===== config.mk =====
export PLATFORM = ihp-sg13g2
export DESIGN_NAME = id_ex_issue
export DESIGN_NICKNAME = d
export VERILOG_FILES = /design/src/rtl/id_ex_issue.sv
export SDC_FILE = /design/constraint.sdc
export NUM_CORES = 1
export LEC_CHECK = 0
export BUFFER_PORTS_ARGS = -buffer_cell sg13g2_buf_2
export CELL_PAD_IN_SITES_DETAIL_PLACEMENT = 1
export CELL_PAD_IN_SITES_GLOBAL_PLACEMENT = 1
export CORE_ASPECT_RATIO = 0.75
export CORE_MARGIN = 20
export CORE_UTILIZATION = 42
export DETAILED_ROUTE_END_ITERATION = 8
export PLACE_DENSITY_LB_ADDON = 0.1
export RECOVER_POWER = 25
export REMOVE_ABC_BUFFERS = 1
export SLEW_MARGIN = 25
export SYNTH_ARGS = -nofsm -noshare
export SYNTH_HDL_FRONTEND = slang
export SYNTH_SLANG_ARGS = --single-unit

===== constraint.sdc =====
create_clock -name clk -period 4.8 [get_ports clk]
set_clock_uncertainty 0.1 [all_clocks]
set_input_delay 0 -clock clk [delete_from_list [all_inputs] [get_ports clk]]
set_output_delay 0 -clock clk [all_outputs]
set_load 0.05 [all_outputs]

===== src/rtl/id_ex_issue.sv =====
// Decode/issue stage: decodes IF/ID, resolves operands with EX, EX/MEM and MEM/WB
// forwarding, detects load-use hazards and owns the ID/EX register feeding the ALU.
// Latency: one clock from IF/ID to ID/EX. Backpressure: stall (combinational) holds PC
// and IF/ID while a bubble is issued.
// Ports: clk/rst; instr_valid/instr/flush from IF/ID; rs/rt register-file read port;
// EX, EX/MEM and MEM/WB forwarding sources; stall; registered ex_* ALU/memory controls.
module id_ex_issue #(
    parameter int DSIZE = 16,
    parameter int RSIZE = 4
) (
    input  logic             clk,
    input  logic             rst,
    input  logic             instr_valid,
    input  logic [15:0]      instr,
    input  logic             flush,
    output logic [RSIZE-1:0] rs_addr,
    output logic [RSIZE-1:0] rt_addr,
    input  logic [DSIZE-1:0] rs_data,
    input  logic [DSIZE-1:0] rt_data,
    input  logic [DSIZE-1:0] ex_alu_result,
    input  logic             exmem_wen,
    input  logic             exmem_is_load,
    input  logic [RSIZE-1:0] exmem_rd,
    input  logic [DSIZE-1:0] exmem_data,
    input  logic             memwb_wen,
    input  logic [RSIZE-1:0] memwb_rd,
    input  logic [DSIZE-1:0] memwb_data,
    output logic             stall,
    output logic             ex_valid,
    output logic             ex_reg_wen,
    output logic             ex_mem_read,
    output logic             ex_mem_write,
    output logic [2:0]       ex_alu_op,
    output logic [DSIZE-1:0] ex_a,
    output logic [DSIZE-1:0] ex_b,
    output logic [DSIZE-1:0] ex_store_data,
    output logic [RSIZE-1:0] ex_rd
);

    typedef enum logic {RUN, STALL} state_e;
    state_e state_q, state_d;

    logic [3:0]       opcode;
    logic [RSIZE-1:0] f_rd, f_rs, f_rt;
    logic [DSIZE-1:0] imm_sext;

    logic       dec_wen, dec_mread, dec_mwrite, use_rs, use_rt, b_imm;
    logic [2:0] dec_op;

    logic             ex_valid_q, ex_reg_wen_q, ex_mem_read_q, ex_mem_write_q;
    logic             ex_valid_d, ex_reg_wen_d, ex_mem_read_d, ex_mem_write_d;
    logic [2:0]       ex_alu_op_q, ex_alu_op_d;
    logic [DSIZE-1:0] ex_a_q, ex_a_d, ex_b_q, ex_b_d, ex_store_data_q, ex_store_data_d;
    logic [RSIZE-1:0] ex_rd_q, ex_rd_d;

    logic [DSIZE-1:0] rs_val, rt_val;
    logic             haz_rs, haz_rt;

    assign opcode   = instr[15:12];
    assign f_rd     = instr[8 +: RSIZE];
    assign f_rs     = instr[4 +: RSIZE];
    assign f_rt     = instr[0 +: RSIZE];
    assign imm_sext = {{(DSIZE-4){instr[3]}}, instr[3:0]};

    // SW reads its store source through the rt port using the rd field.
    assign rs_addr = f_rs;
    assign rt_addr = (opcode == 4'd8) ? f_rd : f_rt;

    always_comb begin
        dec_op     = 3'b000;
        dec_wen    = 1'b0;
        dec_mread  = 1'b0;
        dec_mwrite = 1'b0;
        use_rs     = 1'b0;
        use_rt     = 1'b0;
        b_imm      = 1'b0;
        case (opcode)
            4'd0, 4'd1, 4'd2, 4'd3, 4'd4, 4'd5: begin
                dec_op  = opcode[2:0];
                dec_wen = 1'b1;
                use_rs  = 1'b1;
                use_rt  = 1'b1;
            end
            4'd6: begin
                dec_wen = 1'b1;
                use_rs  = 1'b1;
                b_imm   = 1'b1;
            end
            4'd7: begin
                dec_wen   = 1'b1;
                dec_mread = 1'b1;
                use_rs    = 1'b1;
                b_imm     = 1'b1;
            end
            4'd8: begin
                dec_mwrite = 1'b1;
                use_rs     = 1'b1;
                use_rt     = 1'b1;
                b_imm      = 1'b1;
            end
            default: ;  // illegal opcodes issue as a NOP
        endcase
    end

    // Youngest producer wins; a load in EX or EX/MEM has no data yet, so it is
    // skipped here and caught by the hazard check instead.
    function automatic logic [DSIZE-1:0] fwd(input logic [RSIZE-1:0] r,
                                             input logic [DSIZE-1:0] rf_val);
        if (r == '0)
            return '0;
        else if (ex_valid_q && ex_reg_wen_q && ex_rd_q == r && !ex_mem_read_q)
            return ex_alu_result;
        else if (exmem_wen && exmem_rd == r && !exmem_is_load)
            return exmem_data;
        else if (memwb_wen && memwb_rd == r)
            return memwb_data;
        else
            return rf_val;
    endfunction

    function automatic logic load_pending(input logic [RSIZE-1:0] r);
        return (r != '0) &&
               ((ex_valid_q && ex_mem_read_q && ex_rd_q == r) ||
                (exmem_wen && exmem_is_load && exmem_rd == r));
    endfunction

    always_comb begin
        rs_val = fwd(rs_addr, rs_data);
        rt_val = fwd(rt_addr, rt_data);
        haz_rs = use_rs && load_pending(rs_addr);
        haz_rt = use_rt && load_pending(rt_addr);
        stall  = !rst && instr_valid && !flush && (haz_rs || haz_rt);
    end

    // Informational stall tracker; flush always returns it to RUN.
    always_comb begin
        state_d = state_q;
        case (state_q)
            RUN:     if (stall) state_d = STALL;
            STALL:   if (!stall) state_d = RUN;
            default: state_d = RUN;
        endcase
        if (flush) state_d = RUN;
    end

    always_comb begin
        ex_valid_d      = 1'b0;
        ex_reg_wen_d    = 1'b0;
        ex_mem_read_d   = 1'b0;
        ex_mem_write_d  = 1'b0;
        ex_alu_op_d     = 3'b000;
        ex_a_d          = '0;
        ex_b_d          = '0;
        ex_store_data_d = '0;
        ex_rd_d         = '0;
        if (instr_valid && !flush && !stall) begin
            ex_valid_d      = 1'b1;
            ex_reg_wen_d    = dec_wen;
            ex_mem_read_d   = dec_mread;
            ex_mem_write_d  = dec_mwrite;
            ex_alu_op_d     = dec_op;
            ex_a_d          = use_rs ? rs_val : '0;
            ex_b_d          = b_imm ? imm_sext : (use_rt ? rt_val : '0);
            ex_store_data_d = dec_mwrite ? rt_val : '0;
            ex_rd_d         = dec_wen ? f_rd : '0;
        end
    end

    always_ff @(posedge clk or posedge rst) begin
        if (rst) begin
            state_q         <= RUN;
            ex_valid_q      <= 1'b0;
            ex_reg_wen_q    <= 1'b0;
            ex_mem_read_q   <= 1'b0;
            ex_mem_write_q  <= 1'b0;
            ex_alu_op_q     <= 3'b000;
            ex_a_q          <= '0;
            ex_b_q          <= '0;
            ex_store_data_q <= '0;
            ex_rd_q         <= '0;
        end else begin
            state_q         <= state_d;
            ex_valid_q      <= ex_valid_d;
            ex_reg_wen_q    <= ex_reg_wen_d;
            ex_mem_read_q   <= ex_mem_read_d;
            ex_mem_write_q  <= ex_mem_write_d;
            ex_alu_op_q     <= ex_alu_op_d;
            ex_a_q          <= ex_a_d;
            ex_b_q          <= ex_b_d;
            ex_store_data_q <= ex_store_data_d;
            ex_rd_q         <= ex_rd_d;
        end
    end

    assign ex_valid      = ex_valid_q;
    assign ex_reg_wen    = ex_reg_wen_q;
    assign ex_mem_read   = ex_mem_read_q;
    assign ex_mem_write  = ex_mem_write_q;
    assign ex_alu_op     = ex_alu_op_q;
    assign ex_a          = ex_a_q;
    assign ex_b          = ex_b_q;
    assign ex_store_data = ex_store_data_q;
    assign ex_rd         = ex_rd_q;

endmodule


==> impl_metrics.toml, run 1 <==
[critical_path]
rr_startpoint = "ex_rd[0]"
end_kind = "register"
reg2regPathDepth = 11
timing.rr.end = "ex_a[15]"
worstSetupStartpointType = "input port"
r2r_slack_ns = 2.33
worstPathMaxFanout = 8
cpPeakStageDelay_ns = 0.43
slowest_stage = "dlygate4sd3_1"
crit_chain = "dlygate4sd3_1, buf_2, or3_1, buf_1, or4_1, a21o_1, a221oi_1, buf_1, buf_1, mux2_1, dlygate4sd3_1, a221oi_1, dlygate4sd3_1, and2_1"
crit_type = "input port to register"
critical_path_required_ns = 4.88
cp.arrival_ns = 3.32

[placement]
pre_cts_ws_ns = 2.40
gp_congestion = 0.573
hpwl_mm = 19.9
place_area_sq_mm = 0.00895
io_buffer_count = 178

[sta]
setup_tns_ns = 0
slew_headroom = 0.813
setup_viol = 0
fin_crit_ns = 3.24
clock.fmax_mhz = 308
tightestPinTransition_ns = 0.469
rsz0062_at_grt = "no"
hold_violations = 0
drv_fanout = 1
holdWs_ns = 0.00709
drv_slew = 0
setup_ws_ns = 1.56
post-route-period-util = 0.676

[synthesis]
netlist_area_sq_mm = 0.00767
postSynthAreaPerCell_sq_um = 15.9
yosysTopAreaCell = "dfrbpq_1"
synth_flop_cell = "dfrbpq_1"
yosysMostFrequentCell = "dfrbpq_1"
yosys_warnings = 1
yosys.area.top_type_share = 0.377
synth_cell_types = 35
netlist_instances = 483
ys_seq_area_frac = 0.377
synth.area.top_cells = "dfrbpq_1 (38%), mux2_1 (12%), a221oi_1 (4.7%)"
synth-seq-cells = 59
ys_top_cells_by_count = "dfrbpq_1 (59), mux2_1 (49), inv_1 (46), nor3_1 (35), and2_1 (29)"

[power]
p_leak_nw = 450
power.density_mw_per_mm2 = 150
ir_worst_vdd_mv = 6.61

[floorplanning]
boundaryPins = 179
dieArea_sq_mm = 0.0308
taps = 0
start_util = 0.435
core_sq_mm = 0.0176
rows = 30
die_h_um = 157
die_w_um = 196

[cells_and_area]
final_area_sq_mm = 0.0106
area_growth_pct = 38.0
layout.nets = 848
n_antenna_cell = 0
drive_above_1_share = 0.246

[routing]
postRouteAntennaNets = 0
drtPass1Iterations = 4
drt_iter0_markers = 225
dr_total_vias = 4422
wl_per_cell_um = 34.0
drc = 0
avgViaCountPerCell = 5.98
drt_wl_total_mm = 25.2

[clock_tree]
cts_hold_buf = 55
insertion_delay_ns = 0.29
clock-root-buffer = "buf_8"
cts-resized-gates = 0
post-cts-setup-buffers = 0
cts_sinks = 59
clk_path_buf_depth = 2
cts_buffers = 17
clk_pin_slew_ns = 0.03
h-tree-depth = 4
cts_tree = "built"

[min_path]
whs_path_depth = 5
hold_path.startpoint = "rt_data[5]"
hold_path.class = "input port to register"
hold_path_end = "ex_store_data[5]"

[global_route]
grt_pass1_wl_mm = 36.9
grt_usage = 0.109
antenna_found_initial = 0
overflow = 0
first_global_vias = 4888
grt_max_degree = 17

[flow_run]
cap_violations = 0

[status]
violations = "max-fanout violations"
status = "finished, violations left"
area by class of cell:
type | count | area, sq um
Clock inverter | 5 | 27.2
Sequential cell | 59 | 2890
Inverter | 46 | 250
Clock buffer | 17 | 749
Multi-Input combinational cell | 330 | 3830
Timing Repair Buffer | 283 | 2840
Fill cell | 1191 | 7050
per-stage QoR:
step | total power, W | instances | utilization
2_1_floorplan | 0.000788 | 435 | -
3_3_place_gp | 0.000875 | 663 | 0.507
3_5_place_dp | 0.000878 | 663 | 0.507
4_1_cts | 0.00160 | 740 | 0.602
5_1_grt | 0.00164 | 740 | 0.600
6_report | 0.00159 | 740 | 0.600
layout by cell type, fill, tap and decap left out, drive strengths merged, types with 7 or more instances in the layout:
master,instances
nor2b,11
dlygate4sd3,55
and2,30
nor4,8
a21oi,26
dfrbpq,59
nor3,38
o21ai,11
nand2b,26
mux2,49
and3,10
inv,51
a21o,19
xor2,12
nand4,7
a221oi,25
nand2,29
nand3,8
buf,245
critical path, delay by kind of cell:
kind,cells,cell delay (ns)
AOI/OAI and AO/OA,3,0.55
muxes,1,0.21
buffers and inverters,7,2.07
and+or+nand+nor,3,0.49
logic make-up (layout without fill, tap and decap cells):
group,Yosys count,in the layout,synth area share
mux,49,49,0.116
flops,59,59,0.377
simple gates,181,181,0.226
buf+inv,94,351,0.124
compound gates,84,84,0.127
xor+xnor,16,16,0.0303
power by group:
part	internal, W	switching [W]
clock network	0.000501	0.000193
registers	0.000681	0.00000365
logic	0.0000966	0.000117
routing by layer:
metal | global-route usage | routed length (um) | vias up
Metal1 | - | - | 2217
Metal2 | 0.257 | 12100 | 2101
Metal3 | 0.187 | 12200 | 104
Metal4 | 0.00119 | 888 | 0
Metal5 | 0 | 0 | -
how the worst max path moves through the flow:
stage / start / end / slack (ns) / cells past startpoint
floorplan: instr[12] / ex_b[15] / 2.52 / 7
global placement: instr[13] / ex_b[7] / 2.52 / 11
detailed placement: instr[13] / ex_b[12] / 2.40 / 11
CTS: instr[13] / ex_store_data[6] / 1.68 / 14
global route: instr[14] / ex_store_data[6] / 1.49 / 14
finish: instr[14] / ex_store_data[6] / 1.56 / 14
state kept, by name, indices dropped and copies added, names as in the netlist:
signal and cells:
ex_alu_op 3, ex_a 16, ex_reg_wen 1, ex_rd 4, ex_store_data 16, ex_mem_read 1
ex_mem_write 1, ex_valid 1, ex_b 16
No activity file was read; power rests on OpenSTA's default activity.
==> run 2: changes to the inputs <==
--- a/config.mk
+++ b/config.mk
@@ -5,12 +5,13 @@
 export SDC_FILE = /design/constraint.sdc
 export NUM_CORES = 1
 export LEC_CHECK = 0
+export ABC_AREA = 1
 export BUFFER_PORTS_ARGS = -buffer_cell sg13g2_buf_2
 export CELL_PAD_IN_SITES_DETAIL_PLACEMENT = 1
 export CELL_PAD_IN_SITES_GLOBAL_PLACEMENT = 1
 export CORE_ASPECT_RATIO = 0.75
 export CORE_MARGIN = 20
-export CORE_UTILIZATION = 42
+export CORE_UTILIZATION = 34
 export DETAILED_ROUTE_END_ITERATION = 8
 export PLACE_DENSITY_LB_ADDON = 0.1
 export RECOVER_POWER = 25
==> constraint.sdc (replaced) <==
create_clock -name clk -period 2.8 [get_ports clk]
set_clock_uncertainty 0.1 [all_clocks]
set_input_delay 0 -clock clk [delete_from_list [all_inputs] [get_ports clk]]
set_output_delay 0 -clock clk [all_outputs]
set_load 0.05 [all_outputs]
==> run 2 against run 1 <==
Against the previous run:
- the flow still finishes with violations (max-fanout violations)
- worst hold slack got worse by 0.0038 ns
- count of clock-buffer cells in the layout unchanged
- final cell count increased by 17%
- critical path type unchanged
- non-clock buffer count increased by 35
- global-route usage decreased by 0.82 points
- critical endpoint is now ex_store_data[14]
==> impl_metrics.toml, run 2 <==
[floorplanning]
core_sq_mm = 0.0204
rows = 32
die_h_um = 167
dieArea_sq_mm = 0.0349
boundaryPins = 179
taps = 0
die_w_um = 209
start_util = 0.357

[clock_tree]
clock-root-buffer = "buf_8"
cts_tree = "built"
cts_sinks = 59
cts-resized-gates = 0
clk_pin_slew_ns = 0.03
clk_path_buf_depth = 2
insertion_delay_ns = 0.29
h-tree-depth = 4
cts_buffers = 17

[cells_and_area]
final_common_cell = "buf_2"
fillers = 1490
drive_above_1_share = 0.221
multi_input_area_sq_mm = 0.00369
layout.nets = 977
fin_cells = 869
final_area_sq_mm = 0.0110
area_growth_pct = 51.0
n_antenna_cell = 0
layout_common_cells = "buf_2 (134), nand2_1 (120), buf_1 (96), dlygate4sd3_1 (87), nand3_1 (77)"
final-seq-area_sq_mm = 0.00289

[status]
violations = "max-fanout violations"
status = "finished, violations left"

[synthesis]
netlist_area_sq_mm = 0.00730
yosysTopAreaCell = "dfrbpq_1"
netlist_instances = 567
yosys.area.top_type_share = 0.396
ys_top_cells_by_count = "nand2_1 (120), nand3_1 (77), dfrbpq_1 (59), inv_1 (56), nor2_1 (54)"
ys_seq_area_frac = 0.396
postSynthAreaPerCell_sq_um = 12.9
synth-seq-cells = 59
synth.area.top_cells = "dfrbpq_1 (40%), nand2_1 (12%), nand3_1 (9.6%)"
synth_cell_types = 31
synth_flop_cell = "dfrbpq_1"
yosys_warnings = 1
yosysMostFrequentCell = "nand2_1"

[routing]
drt_wl_total_mm = 26.5
drtPass1Iterations = 4
dr_total_vias = 4776
drt_iter0_markers = 204
avgViaCountPerCell = 5.50
postRouteAntennaNets = 0
wl_per_cell_um = 30.5
drc = 0

[critical_path]
crit_type = "input port to register"
cp.arrival_ns = 2.71
worstSetupStartpointType = "input port"
end_kind = "register"
worstPathMaxFanout = 8
critical_path_required_ns = 2.87

[sta]
slew_headroom = 0.702
post-route-period-util = 0.941
drv_slew = 0
tightestPinTransition_ns = 0.748
drv_fanout = 1
setup_tns_ns = 0
setup_viol = 0
fin_crit_ns = 2.63
hold_violations = 0
clock.fmax_mhz = 380
rsz0062_at_grt = "no"

[global_route]
antenna_found_initial = 0
grt_pass1_wl_mm = 39.5
overflow = 0
first_global_vias = 5167
grt_max_degree = 17
grt_usage = 0.101

[placement]
gp_congestion = 0.578
hpwl_mm = 20.8
io_buffer_count = 178
place_area_sq_mm = 0.00891
dp.cells = 759

[power]
ir_worst_vdd_mv = 4.56
p_leak_nw = 584
power.density_mw_per_mm2 = 254

[min_path]
hold_path.class = "input port to register"

[flow_run]
cap_violations = 0
[run 2: cell type report]
cell class,count,area share
Multi-Input combinational cell,412,0.335
Timing Repair Buffer,318,0.303
Sequential cell,59,0.262
Clock buffer,17,0.0679
Inverter,58,0.0293
Clock inverter,5,0.00247
[run 2: worst max-delay path, cell delays in order]
cell and delay, ns:
dlygate4sd3_1 0.38, buf_2 0.11, nor2_2 0.10, nand3_1 0.29, nand2_2 0.11, nand2_2 0.12
xor2_1 0.12, nor2_1 0.12, nand3_1 0.31, buf_1 0.19, buf_1 0.18, nor2b_1 0.11
nand2_1 0.05, dlygate4sd3_1 0.37, nand2_1 0.07, nor2_2 0.08
[run 2: timing repair]
action / 4_1_cts / 5_1_grt
hold endpoints to repair: 59 / 0
hold buffers: 87 / 0
endpoints found under the setup margin: 0 / 7
setup buffers: 0 / 1
[run 2: kinds of logic (layout without fill, tap and decap cells)]
logic type | Yosys count | count (layout) | synth area share
compound gates | 54 | 54 | 0.0685
flops | 59 | 59 | 0.396
simple gates | 342 | 342 | 0.405
xor+xnor | 16 | 16 | 0.0318
buf+inv | 96 | 398 | 0.0986
[run 2: final timing paths]
kind                                     endpoint  slack, ns          start  cells past startpoint
min in group asynchronous                 ex_a[7]       0.35            rst                      3
worst max register to register            ex_a[9]       0.66       ex_rd[3]                      9
worst min register to register   ex_store_data[1]       0.69     ex_reg_wen                      7
worst min-delay path             ex_store_data[2]      0.003  exmem_data[2]                      6
max in group asynchronous                 ex_b[6]       1.55            rst                      6
worst max-delay path            ex_store_data[14]       0.17      instr[13]                     16
[run 2: per-layer routing]
layer,global-route usage,up-vias,wire length (um)
Metal4,0.000762,0,617
Metal1,-,2447,-
Metal5,0,-,0
Metal3,0.165,105,12100
Metal2,0.247,2224,13800
[run 2: per-stage QoR]
stage	utilization	worst slack (ns)	total power [W]	hold WS (ns)
2_1_floorplan	-	0.662	0.00136	-0.100
5_1_grt	0.540	0.0775	0.00289	0.0117
3_3_place_gp	0.436	0.765	0.00151	0.0741
4_1_cts	0.543	0.290	0.00282	0.000878
6_report	0.540	0.165	0.00280	0.00326
3_5_place_dp	0.436	0.679	0.00151	0.0714
[run 2: power breakdown]
group          internal, W  switching (W)  total [W]
combinational     0.000188       0.000227   0.000415
clock             0.000859       0.000354    0.00121
sequential         0.00117     0.00000540    0.00117
total              0.00221       0.000587    0.00280
